`src/rtl/seq_pkg.sv`:
```
// Shared definitions for the instruction sequencer.
//   seq_state_t       : sequencer FSM states
//   NOP_INSTR_DEFAULT : word presented on instr_o while nothing is being issued
//   *_LSB / *_W       : instruction field layout, used by stimulus encoders
package seq_pkg;

    typedef enum logic [1:0] {
        IDLE,
        RUN,
        FINISH
    } seq_state_t;

    localparam logic [31:0] NOP_INSTR_DEFAULT = 32'h0000_0000;

    localparam int OPC_LSB = 0;
    localparam int OPC_W   = 4;
    localparam int RD_LSB  = 4;
    localparam int RD_W    = 5;
    localparam int RB_LSB  = 9;
    localparam int RB_W    = 5;
    localparam int RA_LSB  = 14;
    localparam int RA_W    = 5;
    localparam int OFF_LSB = 19;
    localparam int OFF_W   = 13;

endpackage

```
`src/rtl/instr_seq_mem.sv`:
```
// Program buffer for the instruction sequencer: DEPTH x WIDTH register array,
// one synchronous write port, one asynchronous read port, no reset.
//   clk_i   : clock
//   we_i    : write enable
//   waddr_i : write address
//   wdata_i : write data
//   raddr_i : read address
//   rdata_o : read data (combinational)
module instr_seq_mem #(
    parameter int WIDTH = 32,
    parameter int DEPTH = 16,
    localparam int AW = $clog2(DEPTH)
) (
    input  logic             clk_i,
    input  logic             we_i,
    input  logic [AW-1:0]    waddr_i,
    input  logic [WIDTH-1:0] wdata_i,
    input  logic [AW-1:0]    raddr_i,
    output logic [WIDTH-1:0] rdata_o
);

    logic [WIDTH-1:0] mem_q [DEPTH];

    always_ff @(posedge clk_i) begin
        if (we_i) begin
            mem_q[waddr_i] <= wdata_i;
        end
    end

    assign rdata_o = mem_q[raddr_i];

endmodule

```
`src/rtl/instr_sequencer.sv`:
```
// Instruction sequencer: loads up to DEPTH instruction words, then issues them
// in order over a valid/ready stream (one-shot or looping), with abort and
// progress status.
//   clk_i, rst_ni                   : clock, async active-low reset
//   wr_valid_i/wr_ready_o/wr_data_i : program load stream (IDLE only)
//   clear_i                         : empty the program buffer (IDLE only)
//   start_i, loop_i                 : begin a run; loop_i sampled at start
//   stop_i                          : abort a run
//   instr_o/instr_valid_o/instr_ready_i : issue stream, pc_o = buffer index
//   busy_o, done_o, issue_cnt_o     : status
// Optional feature macro SEQ_BRANCH_EN adds br_valid_i / br_target_i: a branch
// taken on a handshake redirects the next entry; an out-of-range target ends
// the run.
module instr_sequencer
    import seq_pkg::*;
#(
    parameter int INSTR_WIDTH = 32,
    parameter int DEPTH = 16,
    parameter logic [INSTR_WIDTH-1:0] NOP_INSTR = NOP_INSTR_DEFAULT,
    parameter int CNT_WIDTH = 16,
    localparam int PW = $clog2(DEPTH)
) (
    input  logic                   clk_i,
    input  logic                   rst_ni,
    input  logic                   wr_valid_i,
    output logic                   wr_ready_o,
    input  logic [INSTR_WIDTH-1:0] wr_data_i,
    input  logic                   clear_i,
    input  logic                   start_i,
    input  logic                   loop_i,
    input  logic                   stop_i,
`ifdef SEQ_BRANCH_EN
    input  logic                   br_valid_i,
    input  logic [PW-1:0]          br_target_i,
`endif
    output logic [INSTR_WIDTH-1:0] instr_o,
    output logic                   instr_valid_o,
    input  logic                   instr_ready_i,
    output logic [PW-1:0]          pc_o,
    output logic                   busy_o,
    output logic                   done_o,
    output logic [CNT_WIDTH-1:0]   issue_cnt_o
);

    localparam logic [PW:0]          COUNT_ONE = {{PW{1'b0}}, 1'b1};
    localparam logic [PW-1:0]        PC_ONE    = {{(PW-1){1'b0}}, 1'b1};
    localparam logic [CNT_WIDTH-1:0] CNT_ONE   = {{(CNT_WIDTH-1){1'b0}}, 1'b1};

    seq_state_t             state_q, state_d;
    logic [PW:0]            count_q, count_d;
    logic [PW-1:0]          pc_q, pc_d;
    logic                   loop_q, loop_d;
    logic                   valid_q, valid_d;
    logic [INSTR_WIDTH-1:0] instr_q, instr_d;
    logic [CNT_WIDTH-1:0]   issue_cnt_q, issue_cnt_d;

    logic                   wr_en;
    logic                   hs;
    logic                   last;
    logic [INSTR_WIDTH-1:0] rd_data;

    // DEPTH is a power of two, so the count MSB alone means "buffer full".
    assign wr_ready_o = (state_q == IDLE) && !count_q[PW];
    assign hs         = valid_q && instr_ready_i;
    assign last       = ({1'b0, pc_q} == (count_q - COUNT_ONE));

    instr_seq_mem #(
        .WIDTH (INSTR_WIDTH),
        .DEPTH (DEPTH)
    ) u_mem (
        .clk_i   (clk_i),
        .we_i    (wr_en),
        .waddr_i (count_q[PW-1:0]),
        .wdata_i (wr_data_i),
        .raddr_i (pc_d),
        .rdata_o (rd_data)
    );

    always_comb begin
        state_d     = state_q;
        count_d     = count_q;
        pc_d        = pc_q;
        loop_d      = loop_q;
        valid_d     = valid_q;
        issue_cnt_d = issue_cnt_q;
        wr_en       = 1'b0;

        case (state_q)
            IDLE: begin
                valid_d = 1'b0;
                if (clear_i) begin
                    count_d = '0;
                end else begin
                    if (wr_valid_i && !count_q[PW]) begin
                        wr_en   = 1'b1;
                        count_d = count_q + COUNT_ONE;
                    end
                    if (start_i) begin
                        if (count_q != '0) begin
                            loop_d      = loop_i;
                            pc_d        = '0;
                            issue_cnt_d = '0;
                            valid_d     = 1'b1;
                            state_d     = RUN;
                        end else begin
                            state_d = FINISH;
                        end
                    end
                end
            end

            RUN: begin
                if (hs && (issue_cnt_q != '1)) begin
                    issue_cnt_d = issue_cnt_q + CNT_ONE;
                end
                if (stop_i) begin
                    valid_d = 1'b0;
                    state_d = FINISH;
                end
`ifdef SEQ_BRANCH_EN
                else if (hs && br_valid_i) begin
                    if ({1'b0, br_target_i} >= count_q) begin
                        valid_d = 1'b0;
                        state_d = FINISH;
                    end else begin
                        pc_d = br_target_i;
                    end
                end
`endif
                else if (hs) begin
                    if (!last) begin
                        pc_d = pc_q + PC_ONE;
                    end else if (loop_q) begin
                        pc_d = '0;
                    end else begin
                        valid_d = 1'b0;
                        state_d = FINISH;
                    end
                end
            end

            FINISH: begin
                valid_d = 1'b0;
                state_d = IDLE;
            end

            default: begin
                valid_d = 1'b0;
                state_d = IDLE;
            end
        endcase
    end

    // Read address is pc_d, so the word for the next presented entry is
    // registered together with pc; a stall keeps pc_d == pc_q and holds it.
    assign instr_d = valid_d ? rd_data : NOP_INSTR;

    always_ff @(posedge clk_i or negedge rst_ni) begin
        if (!rst_ni) begin
            state_q     <= IDLE;
            count_q     <= '0;
            pc_q        <= '0;
            loop_q      <= 1'b0;
            valid_q     <= 1'b0;
            instr_q     <= NOP_INSTR;
            issue_cnt_q <= '0;
        end else begin
            state_q     <= state_d;
            count_q     <= count_d;
            pc_q        <= pc_d;
            loop_q      <= loop_d;
            valid_q     <= valid_d;
            instr_q     <= instr_d;
            issue_cnt_q <= issue_cnt_d;
        end
    end

    assign instr_o       = instr_q;
    assign instr_valid_o = valid_q;
    assign pc_o          = pc_q;
    assign busy_o        = (state_q != IDLE);
    assign done_o        = (state_q == FINISH);
    assign issue_cnt_o   = issue_cnt_q;

endmodule

```
`config.mk`:
```
export PLATFORM = ihp-sg13g2
export DESIGN_NAME = instr_sequencer
export DESIGN_NICKNAME = d
export VERILOG_FILES = /design/src/rtl/seq_pkg.sv /design/src/rtl/instr_seq_mem.sv /design/src/rtl/instr_sequencer.sv
export SDC_FILE = /design/constraint.sdc
export NUM_CORES = 1
export LEC_CHECK = 0
export BUFFER_PORTS_ARGS = -buffer_cell sg13g2_buf_2
export CAP_MARGIN = 20
export CORE_UTILIZATION = 45
export DETAILED_ROUTE_END_ITERATION = 7
export PLACE_DENSITY = 0.61
export SLEW_MARGIN = 5
export SYNTH_ARGS = -nofsm -noshare
export SYNTH_HDL_FRONTEND = slang
export SYNTH_SLANG_ARGS = --single-unit
```
`constraint.sdc`:
```
create_clock -name clk_i -period 2.1 [get_ports clk_i]
set_input_delay 0.105 -clock clk_i [delete_from_list [all_inputs] [get_ports clk_i]]
set_output_delay 0.105 -clock clk_i [all_outputs]
set_load 0.03 [all_outputs]
```
# == After elaboration in Yosys (flattened, before gate mapping) ==
# Memory sizes are Yosys's and may differ from the RTL's.
# Cells that the tools add are included.
# W data, S select, Z words.
# word_totals
ff_bits,61
mem_bits_rw,512
in_bits,40
output_inout_bits,56
elab_cells,75
mem_count,1
# mem_list
memory,words,word_bits,read_ports,rd_clocked_by_memory_dff,write_ports,line,rtl
u_mem.mem_q,16,32,1,0,1,instr_seq_mem.sv:22,logic [WIDTH-1:0] mem_q [DEPTH];
# classes
addsub,4
eq_ne,11
n_mux,37
bitwise_logic,1
reduce_logical,14
# ops
op,n
$mux W16,4
$mux W32,1
$pmux W16 S2,1
$mux W4,7
$add A16 B1 Y16 const B,1
$ne A16 B16 Y1 const B,1
$mux W2,7
$mux W1,12
$mux W5,2
$reduce_and A5 Y1,2
$ne A3 B3 Y1 const B,3
$pmux W4 S2,1
$ne A2 B2 Y1 const B,3
$reduce_bool A2 Y1,3
$add A5 B1 Y5 const B,1
$eq A4 B5 Y1,1
$reduce_bool A5 Y1,1
$sub A5 B1 Y5 const B,1
$add A4 B1 Y4 const B,1
$logic_and A1 B1 Y1,4
$pmux W2 S2,1
$reduce_and A4 Y1,1
$eq A2 B1 Y1 const B,1
$eq A2 B2 Y1 const B,1
other kinds (6),6

# == Longest topological paths before layout ==
# Gate-level depths: netlist of run 1.
# An unclocked memory read counts as a cell.
# logic_depth
word_depth,8
mapped_depth,15

# == Modules after synthesis ==
# From an unflattened synthesis of run 1, not the netlist that was laid out.
# hier_totals
cells_unflattened,1729
area_unflattened_um2,48870.1
# by_module_without_submodules
mod,n_inst,cells_each,area_each_um2
instr_seq_mem,1,1457,43857.1
instr_sequencer,1,272,5013.0

# == Least setup slack after synthesis of run 1 ==
# OpenSTA, ideal clock, no wires.
# synth_path
path_type,register to register
start,reg issue_cnt_q[0] (netlist: issue_cnt_o[0])
end,reg issue_cnt_q[14] (netlist: issue_cnt_o[14])
setup_time_ns,0.129
arrival_ns,1.736
required_time_ns,1.971
setup_slack_ns,0.235
stages_incl_launch_ff,16
path_buffers,6
cell_sequence,dfrbpq_1 buf_8 and3_2 buf_8 nand4_1 nor2_2 and3_1 buf_8 and3_2 buf_8 a21oi_2 nor2_2 buf_8 buf_16 o21ai_1 o21ai_1
# synth_between
elab_chain_cells,4
word_cells_on_any_way,7
cone_classes,1 x add/sub; 2 x eq/ne; 2 x mux; 2 x reduce/logical
# synth_lines
element,line,rtl
from (decl),instr_sequencer.sv:55,"logic [CNT_WIDTH-1:0] issue_cnt_q, issue_cnt_d;"
from (signal assigned),instr_sequencer.sv:174,issue_cnt_q <= issue_cnt_d;
branches (longest 4 deep; another with $add A16 B1 Y16),n/a,
# Parallel ways; which one is timed is not known. The select of a mux whose other input is x is not followed.
# A chain may end at the register's enable or synchronous reset.

# == Worst setup path after layout of run 1 ==
# layout_path
start,reg count_q[3]
end,reg instr_q[10] (netlist: instr_o[10])
# layout_between
elab_chain_cells,8
word_cells_on_any_way,19
cone_classes,1 x add/sub; 1 x eq/ne; 15 x mux; 1 x reduce/logical; 1 x memory
# layout_lines
element,line,rtl
from (decl),instr_sequencer.sv:50,"logic [PW:0] count_q, count_d;"
from (signal assigned),instr_sequencer.sv:169,count_q <= count_d;
$sub A5 B1 Y5,instr_sequencer.sv:65,"assign last = ({1'b0, pc_q} == (count_q - COUNT_ONE));"
$eq A4 B5 Y1,instr_sequencer.sv:65,
$mux W4,instr_sequencer.sv:131,if (!last) begin
$mux W4,instr_sequencer.sv:130,else if (hs) begin
$mux W4,instr_sequencer.sv:116,if (stop_i) begin
$pmux W4 S2,instr_sequencer.sv:88,case (state_q)
$mem_v2 Z16 W32,n/a,
$mux W32 *,instr_sequencer.sv:156,assign instr_d = valid_d ? rd_data : NOP_INSTR;
net instr_d[10],instr_sequencer.sv:54,"logic [INSTR_WIDTH-1:0] instr_q, instr_d;"
to (signal assigned),instr_sequencer.sv:173,instr_q <= instr_d;
to (decl),instr_sequencer.sv:54,
# Mark *: on every way through the listed nets, which the timed path passes. The rest lies on a longest branch.

==> results.cfg, run 1 <==
[power_and_ir_drop]
ir_drop_uv = 5770
power.density_mw_per_mm2 = 540
power_mw = 31.1
leakagePower_nw = 3370

[logic_synthesis]
synth-seq-area-share = 0.590
syn_avg_cell_area_um2 = 27.7
yosysWarnings = 1
synth_seq_cells = 573
synth.cell_area_mm2 = 0.0476
ys.flop_type = dfrbpq_1
yosys.area_share.simple = 0.0275
synth-compound-area-share = 0.0268
synth_xor_area_frac = 0.00183
synth.area.mux_share = 0.299
synth_comb_area_leader = multiplexers
synthCells = 1716
synth_cell_types = 36

[detailed_routing]
wire_per_inst_um = 35.1
drc = 0
dr_wl_metal3_mm = 41.4
drtIter0Drc = 552
vias = 15100
wl_mm = 88.1
wl_metal4_um = 819
post_drt_via_cell_ratio = 6.02
postRouteAntennaNets = 0
firstDrtPassIters = 4
wl_metal2_mm = 45.9

[clock_tree]
clock_latency_ns = 0.34
clkTransAtPathRegs_ns = 0.03
cts-root-buf = buf_16
cts_max_level = 4
numCtsBuffers = 89
cts_buffer_depth = 3
clkSinkCount = 573
cts_tree = built

[layout]
antenna_cells = 0
syn2layout_area_growth_pct = 21.0
nNetsFinal = 2542
drive_gt1_frac = 0.136
num-fill-cells = 5156

[setup_path]
crit_path_end_kind = flip-flop
path_max_fanout = 8
startpoint_type = flip-flop
crit_type = flip-flop to flip-flop
arrival_ns = 2.17
critPathRequiredTime_ns = 2.31
crit_path_frequent_cell = buf_8
worstPathCellList = xnor2_1 -> xor2_1 -> and2_1 -> a21o_2 -> nand4_1 -> o21ai_1 -> buf_8 -> buf_8 -> buf_4 -> mux4_1 -> a22oi_1 -> nand2_1
max_stage_delay_ns = 0.24
slowest_stage = mux4_1

[grt]
grt_pass1_wl_mm = 132
metal2_usage = 0.207
use_metal3 = 0.151
use_metal4 = 0
top_usage_layer = Metal2
grt_overflow = 0
grt_max_degree = 17
antenna_found_initial = 0
grt_use_total = 0.0883
grt_pass1_vias = 16800

[timing]
slew_headroom = 0.806
worst_slew_pin_slew_ns = 0.485
fin_tns_setup_ns = 0
fin_crit_sh = 0.933
fmax_mhz = 510
finalCriticalPeriod_ns = 1.96
drv_fanout = 1
skew_ns = 0.00840
hold_viol = 0
hold_ws_ns = 0.0626
grt_setup_unrepaired = no
drv_slew = 0
finalSetupViolCount = 0

[run]
drv_cap = 0

[hold_path]
hold_path_class = input port to async pin

[floorplan]
die_h_um = 360
core_mm2 = 0.104
dieArea_mm2 = 0.130
chipWidth_um = 360
io_pins = 96
initial_utilization = 0.456
tapCellCount = 0
num_rows = 85

[outcome]
status = complete, but fails checks
failed_checks = max-fanout violations

[place]
gp_congestion = 0.475
place_hpwl_mm = 64.1
io_buffers = 95
-- final cells by class --
| class | instances | area, µm² | area share |
|---|---|---|---|
| clock buffer | 98 | 4420 | 0.0768 |
| tie | 512 | 3720 | 0.0645 |
| inverter | 12 | 67.1 | 0.00117 |
| sequential | 573 | 28100 | 0.487 |
| timing repair buffer | 394 | 4380 | 0.0761 |
| multi-input combinational | 920 | 16900 | 0.294 |
-- layout by cell type, fill, tap and decap left out, types with 3 or more instances in the layout --
master	instances
a21o_1	6
a21oi_1	13
a22oi_1	66
and2_1	11
and3_1	4
and3_2	3
buf_1	142
buf_16	98
buf_2	144
buf_4	32
buf_8	44
dfrbpq_1	571
dlygate4sd3_1	32
inv_1	11
mux2_1	515
mux4_1	128
nand2_1	55
nand2b_1	6
nand3_1	7
nand3b_1	5
nand4_1	4
nor2_1	25
nor2_2	4
nor2b_1	5
nor3_1	6
nor3_2	4
nor4_2	4
o21ai_1	36
tiehi	512
xnor2_1	4
-- critical path, delay by kind of cell, from the launching register on --
kind / cells / cell delay [ns]
flops: 1 / 0.23
simple gates: 3 / 0.31
mux: 1 / 0.24
compound gates: 3 / 0.32
xor+xnor: 2 / 0.33
buf+inv: 3 / 0.40
-- synthesized netlist by cell type (7+ instances only) --
cell      number  area, µm²
buf_8         31        731
nor2_1        25        181
buf_2         59        535
nand2_1       55        399
mux2_1       515       9340
dfrbpq_1     573      28100
mux4_1       128       4880
a21oi_1       14        127
a22oi_1       66        716
inv_1         11       59.9
buf_4         28        406
nand3_1        7       63.5
and2_1        11       99.8
o21ai_1       36        327
buf_1         86        624
-- path summary, 6_finish.rpt --
path | start | end | slack, ns | depth (start not counted)
setup / recovery | count_q[3]$_DFFE_PN0P_ | instr_o[10]$_DFF_PN0_ | 0.14 | 12
hold / removal | rst_ni | instr_o[0]$_DFF_PN0_ | 0.06 | 1
setup reg to reg | count_q[3]$_DFFE_PN0P_ | instr_o[10]$_DFF_PN0_ | 0.14 | 12
hold reg to reg | issue_cnt_o[2]$_DFFE_PN0P_ | issue_cnt_o[2]$_DFFE_PN0P_ | 0.30 | 1
max in group asynchronous | rst_ni | instr_o[16]$_DFF_PN0_ | 1.38 | 3
min in group clk_i | start_i | state_q[1]$_DFFE_PN0P_ | 0.07 | 4
-- registers in the layout (all words and copies together), names as in the netlist --
register,cells
count_q,5
instr_o,32
instr_valid_o,1
issue_cnt_o,16
loop_q,1
pc_o,4
state_q,2
u_mem.mem_q,512
-- cell families after synthesis --
logic type | count (synthesis)
buffers and inverters | 222
other | 1
XOR/XNOR | 6
AO/OA/AOI/OAI | 124
AND/OR/NAND/NOR | 147
multiplexers | 643
flip-flops | 573
-- metrics by stage --
step                      worst slack (ns)   util  cell area [µm²]  std cells
after floorplan                      0.235      -            51300       2227
after global placement              0.0571  0.503            52500       2377
after detailed placement            0.0474  0.503            52500       2377
after CTS                           0.0246  0.550            57500       2507
after global routing               0.00187  0.552            57600       2509
final                                0.140  0.552            57600       2509
-- timing repair --
action                     in CTS  in global routing
setup buffers                   0                  2
setup endpoints to repair       0                 32
hold buffers                   32                  0
gates resized for setup         0                 19
hold endpoints to repair       87                  0
-- routing by layer --
layer,up-vias,share of wire
Metal2,7062,0.52
Metal5,-,0
Metal1,7908,-
Metal3,125,0.47
Metal4,0,0.0093
-- power by group --
group,internal (mW),total (mW),switching [mW]
clock,6.74,10.1,3.35
sequential,16.8,17.3,0.525
combinational,2.20,3.71,1.51
total,25.7,31.1,5.39
Power figures use the tool's default switching activity.
==> inputs of run 2 (changes only) <==
Settings changed: CELL_PAD_IN_SITES_DETAIL_PLACEMENT set to 2, CELL_PAD_IN_SITES_GLOBAL_PLACEMENT set to 2, CORE_MARGIN set to 20, PLACE_DENSITY 0.61 to 0.76, SKIP_CTS_REPAIR_TIMING set to 1.
==> run 2 against run 1 <==
Register-to-register slack got worse by 0.09 ns. Worst setup slack got worse by 0.091 ns. Global-route usage increased by 0.74 points. The run still ends with max-fanout violations unresolved. Via count increased by 3.6%. Largest power group unchanged. Sequential share of layout area decreased by 0.12 points. Clock skew increased by 0.0018 ns. Utilization increased by 0.14 points. Non-clock buffer count increased by 17. First-iteration DRC count increased by 18%. Combinational power increased by 2%. Die area increased by 2.8%.
==> results.cfg, run 2 (synthesis results as in run 1) <==
[detailed_routing]
vias = 15600
post_drt_via_cell_ratio = 6.19
wl_mm = 98.3
firstDrtPassIters = 4
drtIter0Drc = 651
drc = 0
postRouteAntennaNets = 0
wire_per_inst_um = 38.9

[setup_path]
crit_family = simple AND/OR/NAND/NOR gates
arrival_ns = 2.27
timing.rr.start = count_q[2]$_DFFE_PN0P_
crit_type = flip-flop to flip-flop
startpoint_type = flip-flop
worst-r2r-cell-count = 14
critPathRequiredTime_ns = 2.32
crit_path_end_kind = flip-flop
slowest_stage = dfrbpq_2
worst-path-buf-inv = 5
path_max_fanout = 8
max_stage_delay_ns = 0.20
rr_endpoint = instr_o[1]$_DFF_PN0_
worstPathCellList = buf_1 -> nor3_2 -> xnor2_1 -> a21o_1 -> nand4_1 -> buf_1 -> nand4_1 -> and3_1 -> inv_1 -> nor3_2 -> buf_8 -> buf_4 -> a22oi_1 -> nand2_1
r2r_slack_ns = 0.05

[layout]
num-fill-cells = 5536
syn2layout_area_growth_pct = 21.3
largest_reg_flops = 512
drive_gt1_frac = 0.141
nNetsFinal = 2559
antenna_cells = 0
stdcell_area_mm2 = 0.0577
final_common_cell = dfrbpq_1
mostFrequentLayoutCells = dfrbpq_1 (569), mux2_1 (515), tiehi (512)
top_register = u_mem.mem_q

[timing]
finalCriticalPeriod_ns = 2.05
drv_slew = 0
slew_headroom = 0.848
hold_viol = 0
timing.final.ws_setup_ns = 0.0488
drv_fanout = 1
skew_ns = 0.0102
worst_slew_pin_slew_ns = 0.382
fmax_mhz = 488
fin_crit_sh = 0.977
finalSetupViolCount = 0

[hold_path]
hold_path_class = input port to flip-flop
hold_start = stop_i
holdPathStages = 4
hold_end = state_q[0]$_DFFE_PN0P_

[outcome]
status = complete, but fails checks
failed_checks = max-fanout violations

[power_and_ir_drop]
ir_drop_uv = 13800
internal_power_mw = 25.7
power.density_mw_per_mm2 = 541
leakagePower_nw = 3320
power_frac_comb = 0.122
p_seq_frac = 0.554
switching_power_mw = 5.55
swShare = 0.178
clkPwrFrac = 0.324

[grt]
grt_overflow = 0
grt_use_total = 0.0956
grt_max_degree = 17
antenna_found_initial = 0
grt_pass1_wl_mm = 145
grt_pass1_vias = 17600

[floorplan]
chipWidth_um = 365
num_rows = 85
core_mm2 = 0.104
tapCellCount = 0
dieArea_mm2 = 0.133
io_pins = 96
initial_utilization = 0.456
die_h_um = 365

[clock_tree]
cts_tree = built
numCtsBuffers = 89
clock_latency_ns = 0.34
clkSinkCount = 573
clkTransAtPathRegs_ns = 0.02
cts_max_level = 4
cts-root-buf = buf_16
cts_buffer_depth = 3

[place]
place_hpwl_mm = 71.8
io_buffers = 95
gp_congestion = 0.470
pre_cts_slack_ns = -0.0170
place_area_mm2 = 0.0525

[run]
drv_cap = 0
## run 2: cell count changes in the layout (fill, tap and decap cells not counted), sizes merged
cell	before	now
buf	460	477
## run 2: power groups by stage
| stage | registers (mW) | clock network (mW) | logic [mW] |
|---|---|---|---|
| 6_report | 17.3 | 10.1 | 3.80 |
| 5_1_grt | 17.4 | 10.6 | 4.10 |
| 4_1_cts | 17.3 | 10.2 | 3.70 |
| 3_5_place_dp | 17.4 | 0 | 3.66 |
| 3_3_place_gp | 17.4 | 0 | 3.58 |
| 2_1_floorplan | 17.3 | 0 | 2.82 |
## run 2: layout make-up
class                           count  area (µm²)  area share
Timing Repair Buffer              411        4510      0.0781
Multi-Input combinational cell    920       16900       0.293
Tie cell                          512        3720      0.0644
Sequential cell                   573       28100       0.486
Inverter                           12        67.1     0.00116
Clock buffer                       98        4420      0.0766
## run 2: stage by stage
stage	instances	TNS (ns)	hold WS [ns]	utilization	total power, mW
finish	2526	0	0.0666	0.553	31.3
global route	2526	-1.35	0.0302	0.553	32.1
CTS	2485	-0.0988	-0.103	0.545	31.2
detailed placement	2387	-0.0361	0.305	0.503	21.1
global placement	2387	0	0.301	0.503	21.0
floorplan	2227	0	0.202	-	20.1
## run 2: per-layer routing
metal / GRT usage / vias to the layer above / routed length [µm]
Metal1: - / 7963 / -
Metal2: 0.239 / 7562 / 54700
Metal3: 0.152 / 115 / 42800
Metal4: 0.0000952 / 0 / 804
Metal5: 0 / - / 0
## run 2: worst register-to-register path, stage by stage, from the launching register on
cell and delay [ns]:
dfrbpq_2 0.20, buf_1 0.10, nor3_2 0.11, xnor2_1 0.14, a21o_1 0.19, nand4_1 0.16, buf_1 0.12, nand4_1 0.05
and3_1 0.15, inv_1 0.09, nor3_2 0.19, buf_8 0.15, buf_4 0.15, a22oi_1 0.10, nand2_1 0.05
## run 2: worst max path at each step
stage | startpoint | to | cells after the start | slack, ns
after floorplan | issue_cnt_o[0]$_DFFE_PN0P_ | issue_cnt_o[14]$_DFFE_PN0P_ | 15 | 0.24
after global placement | instr_valid_o$_DFF_PN0_ | instr_o[4]$_DFF_PN0_ | 11 | 0.005
after detailed placement | count_q[1]$_DFFE_PN0P_ | instr_o[19]$_DFF_PN0_ | 13 | -0.02
after CTS | count_q[0]$_DFFE_PN0P_ | instr_o[1]$_DFF_PN0_ | 13 | -0.03
after global routing | count_q[2]$_DFFE_PN0P_ | instr_o[3]$_DFF_PN0_ | 14 | -0.07
final | count_q[2]$_DFFE_PN0P_ | instr_o[1]$_DFF_PN0_ | 14 | 0.05
==> inputs of run 3 (changes only) <==
Settings changed: CELL_PAD_IN_SITES_DETAIL_PLACEMENT 2 to not set, CELL_PAD_IN_SITES_GLOBAL_PLACEMENT 2 to not set, PLACE_DENSITY 0.76 to 0.61.
==> run 3 against run 2 <==
The run still ends with max-fanout violations unresolved. Global-route usage shrank 0.85 points. Routed wire length is 8.9% lower. Via count down 2.4%. Critical endpoint is now instr_o[24]$_DFF_PN0_. Highest routed layer unchanged.
==> results.cfg, run 3 (synthesis results as in run 1) <==
[layout]
num-fill-cells = 5195
syn2layout_area_growth_pct = 21.0
largest_reg_flops = 512
antenna_cells = 0
nNetsFinal = 2555
top_register = u_mem.mem_q
drive_gt1_frac = 0.139
mostFrequentLayoutCells = dfrbpq_1 (570), mux2_1 (515), tiehi (512)
final-instance-count-excl-fill = 2522
final_common_cell = dfrbpq_1

[setup_path]
worst-path-buf-inv = 3
slowest_stage = buf_1
critPathRequiredTime_ns = 2.33
crit_path_end_kind = flip-flop
crit_family = simple AND/OR/NAND/NOR gates
startpoint_type = flip-flop
worstPathCellList = inv_1 -> nor2_2 -> a21o_1 -> nand4_1 -> a22oi_1 -> or2_2 -> buf_8 -> buf_1 -> mux4_1 -> a22oi_1 -> nand2_1
crit_path_frequent_cell = a22oi_1
arrival_ns = 2.28
max_stage_delay_ns = 0.27
crit_type = flip-flop to flip-flop
path_max_fanout = 8

[place]
io_buffers = 95
gp_congestion = 0.471
place_hpwl_mm = 64.3
placedCellCount = 2383

[timing]
finalSetupViolCount = 0
drv_slew = 0
skew_ns = 0.0171
hold_viol = 0
hold_ws_ns = 0.0824
finalCriticalPeriod_ns = 2.05
drv_fanout = 1
fmax_mhz = 488
slew_headroom = 0.867
worst_slew_pin_slew_ns = 0.335
fin_crit_sh = 0.976
grt_setup_unrepaired = yes

[grt]
top_usage_layer = Metal2
grt_use_total = 0.0872
grt_max_degree = 17
grt_pass1_wl_mm = 132
use_metal3 = 0.148
grt_pass1_vias = 16800
metal2_usage = 0.206
antenna_found_initial = 0
grt_overflow = 0
use_metal4 = 0

[detailed_routing]
post_drt_via_cell_ratio = 6.05
drc = 0
vias = 15300
firstDrtPassIters = 5
wl_mm = 89.6
drtIter0Drc = 708
postRouteAntennaNets = 0
wire_per_inst_um = 35.5

[floorplan]
chipWidth_um = 365
tapCellCount = 0
num_rows = 85
dieArea_mm2 = 0.133
initial_utilization = 0.456
core_mm2 = 0.104
die_h_um = 365
io_pins = 96

[power_and_ir_drop]
power.density_mw_per_mm2 = 540
leakagePower_nw = 3360
ir_drop_uv = 7670

[outcome]
status = complete, but fails checks
failed_checks = max-fanout violations

[clock_tree]
clock_latency_ns = 0.34
numCtsBuffers = 89
cts_tree = built
cts_max_level = 4
cts-root-buf = buf_16
clkSinkCount = 573
clkTransAtPathRegs_ns = 0.03
cts_buffer_depth = 3

[run]
drv_cap = 0

[hold_path]
hold_path_class = input port to flip-flop
## run 3: report_power, final
| part | internal [mW] | total (mW) | switching (mW) |
|---|---|---|---|
| sequential | 16.8 | 17.3 | 0.529 |
| combinational | 2.18 | 3.72 | 1.54 |
| clock | 6.74 | 10.1 | 3.37 |
| total | 25.7 | 31.1 | 5.44 |
## run 3: routing by layer
layer	routed length, µm	share of wire	up-vias
Metal5	0	0	-
Metal4	679	0.0076	0
Metal2	47700	0.53	7180
Metal1	-	-	7952
Metal3	41200	0.46	133
## run 3: path summary, 6_finish.rpt
path | from | cells after the start | end | slack (ns)
max | pc_o[0]$_DFF_PN0_ | 11 | instr_o[24]$_DFF_PN0_ | 0.05
min | instr_ready_i | 4 | instr_valid_o$_DFF_PN0_ | 0.08
max reg2reg | pc_o[0]$_DFF_PN0_ | 11 | instr_o[24]$_DFF_PN0_ | 0.05
min reg2reg | issue_cnt_o[2]$_DFFE_PN0P_ | 1 | issue_cnt_o[2]$_DFFE_PN0P_ | 0.31
max in group asynchronous | rst_ni | 4 | issue_cnt_o[13]$_DFFE_PN0P_ | 1.36
min in group asynchronous | rst_ni | 1 | instr_o[4]$_DFF_PN0_ | 0.13
## run 3: worst min-delay path, cell delays in order
cell and delay, ns:
buf_2 0.06, a21oi_1 0.08, nor2_2 0.07, inv_1 0.04
## run 3: layout make-up
class                      count  area, µm²  share of cell area
multi-input combinational    920      17000               0.294
inverter                      12       67.1             0.00117
tie                          512       3720              0.0645
clock buffer                  98       4420              0.0768
timing repair buffer         407       4390              0.0761
sequential                   573      28100               0.487
## run 3: metrics by stage
stage / instance area (µm²) / util / setup slack, ns / setup TNS, ns / total power [mW]
after floorplan: 51300 / - / 0.235 / 0 / 20.1
final: 57600 / 0.552 / 0.0495 / 0 / 31.1
after detailed placement: 52500 / 0.503 / 0.0657 / 0 / 21.0
after global routing: 57600 / 0.552 / -0.0806 / -0.893 / 32.0
after global placement: 52500 / 0.503 / 0.0366 / 0 / 21.0
after CTS: 56900 / 0.545 / 0.0464 / 0 / 31.1
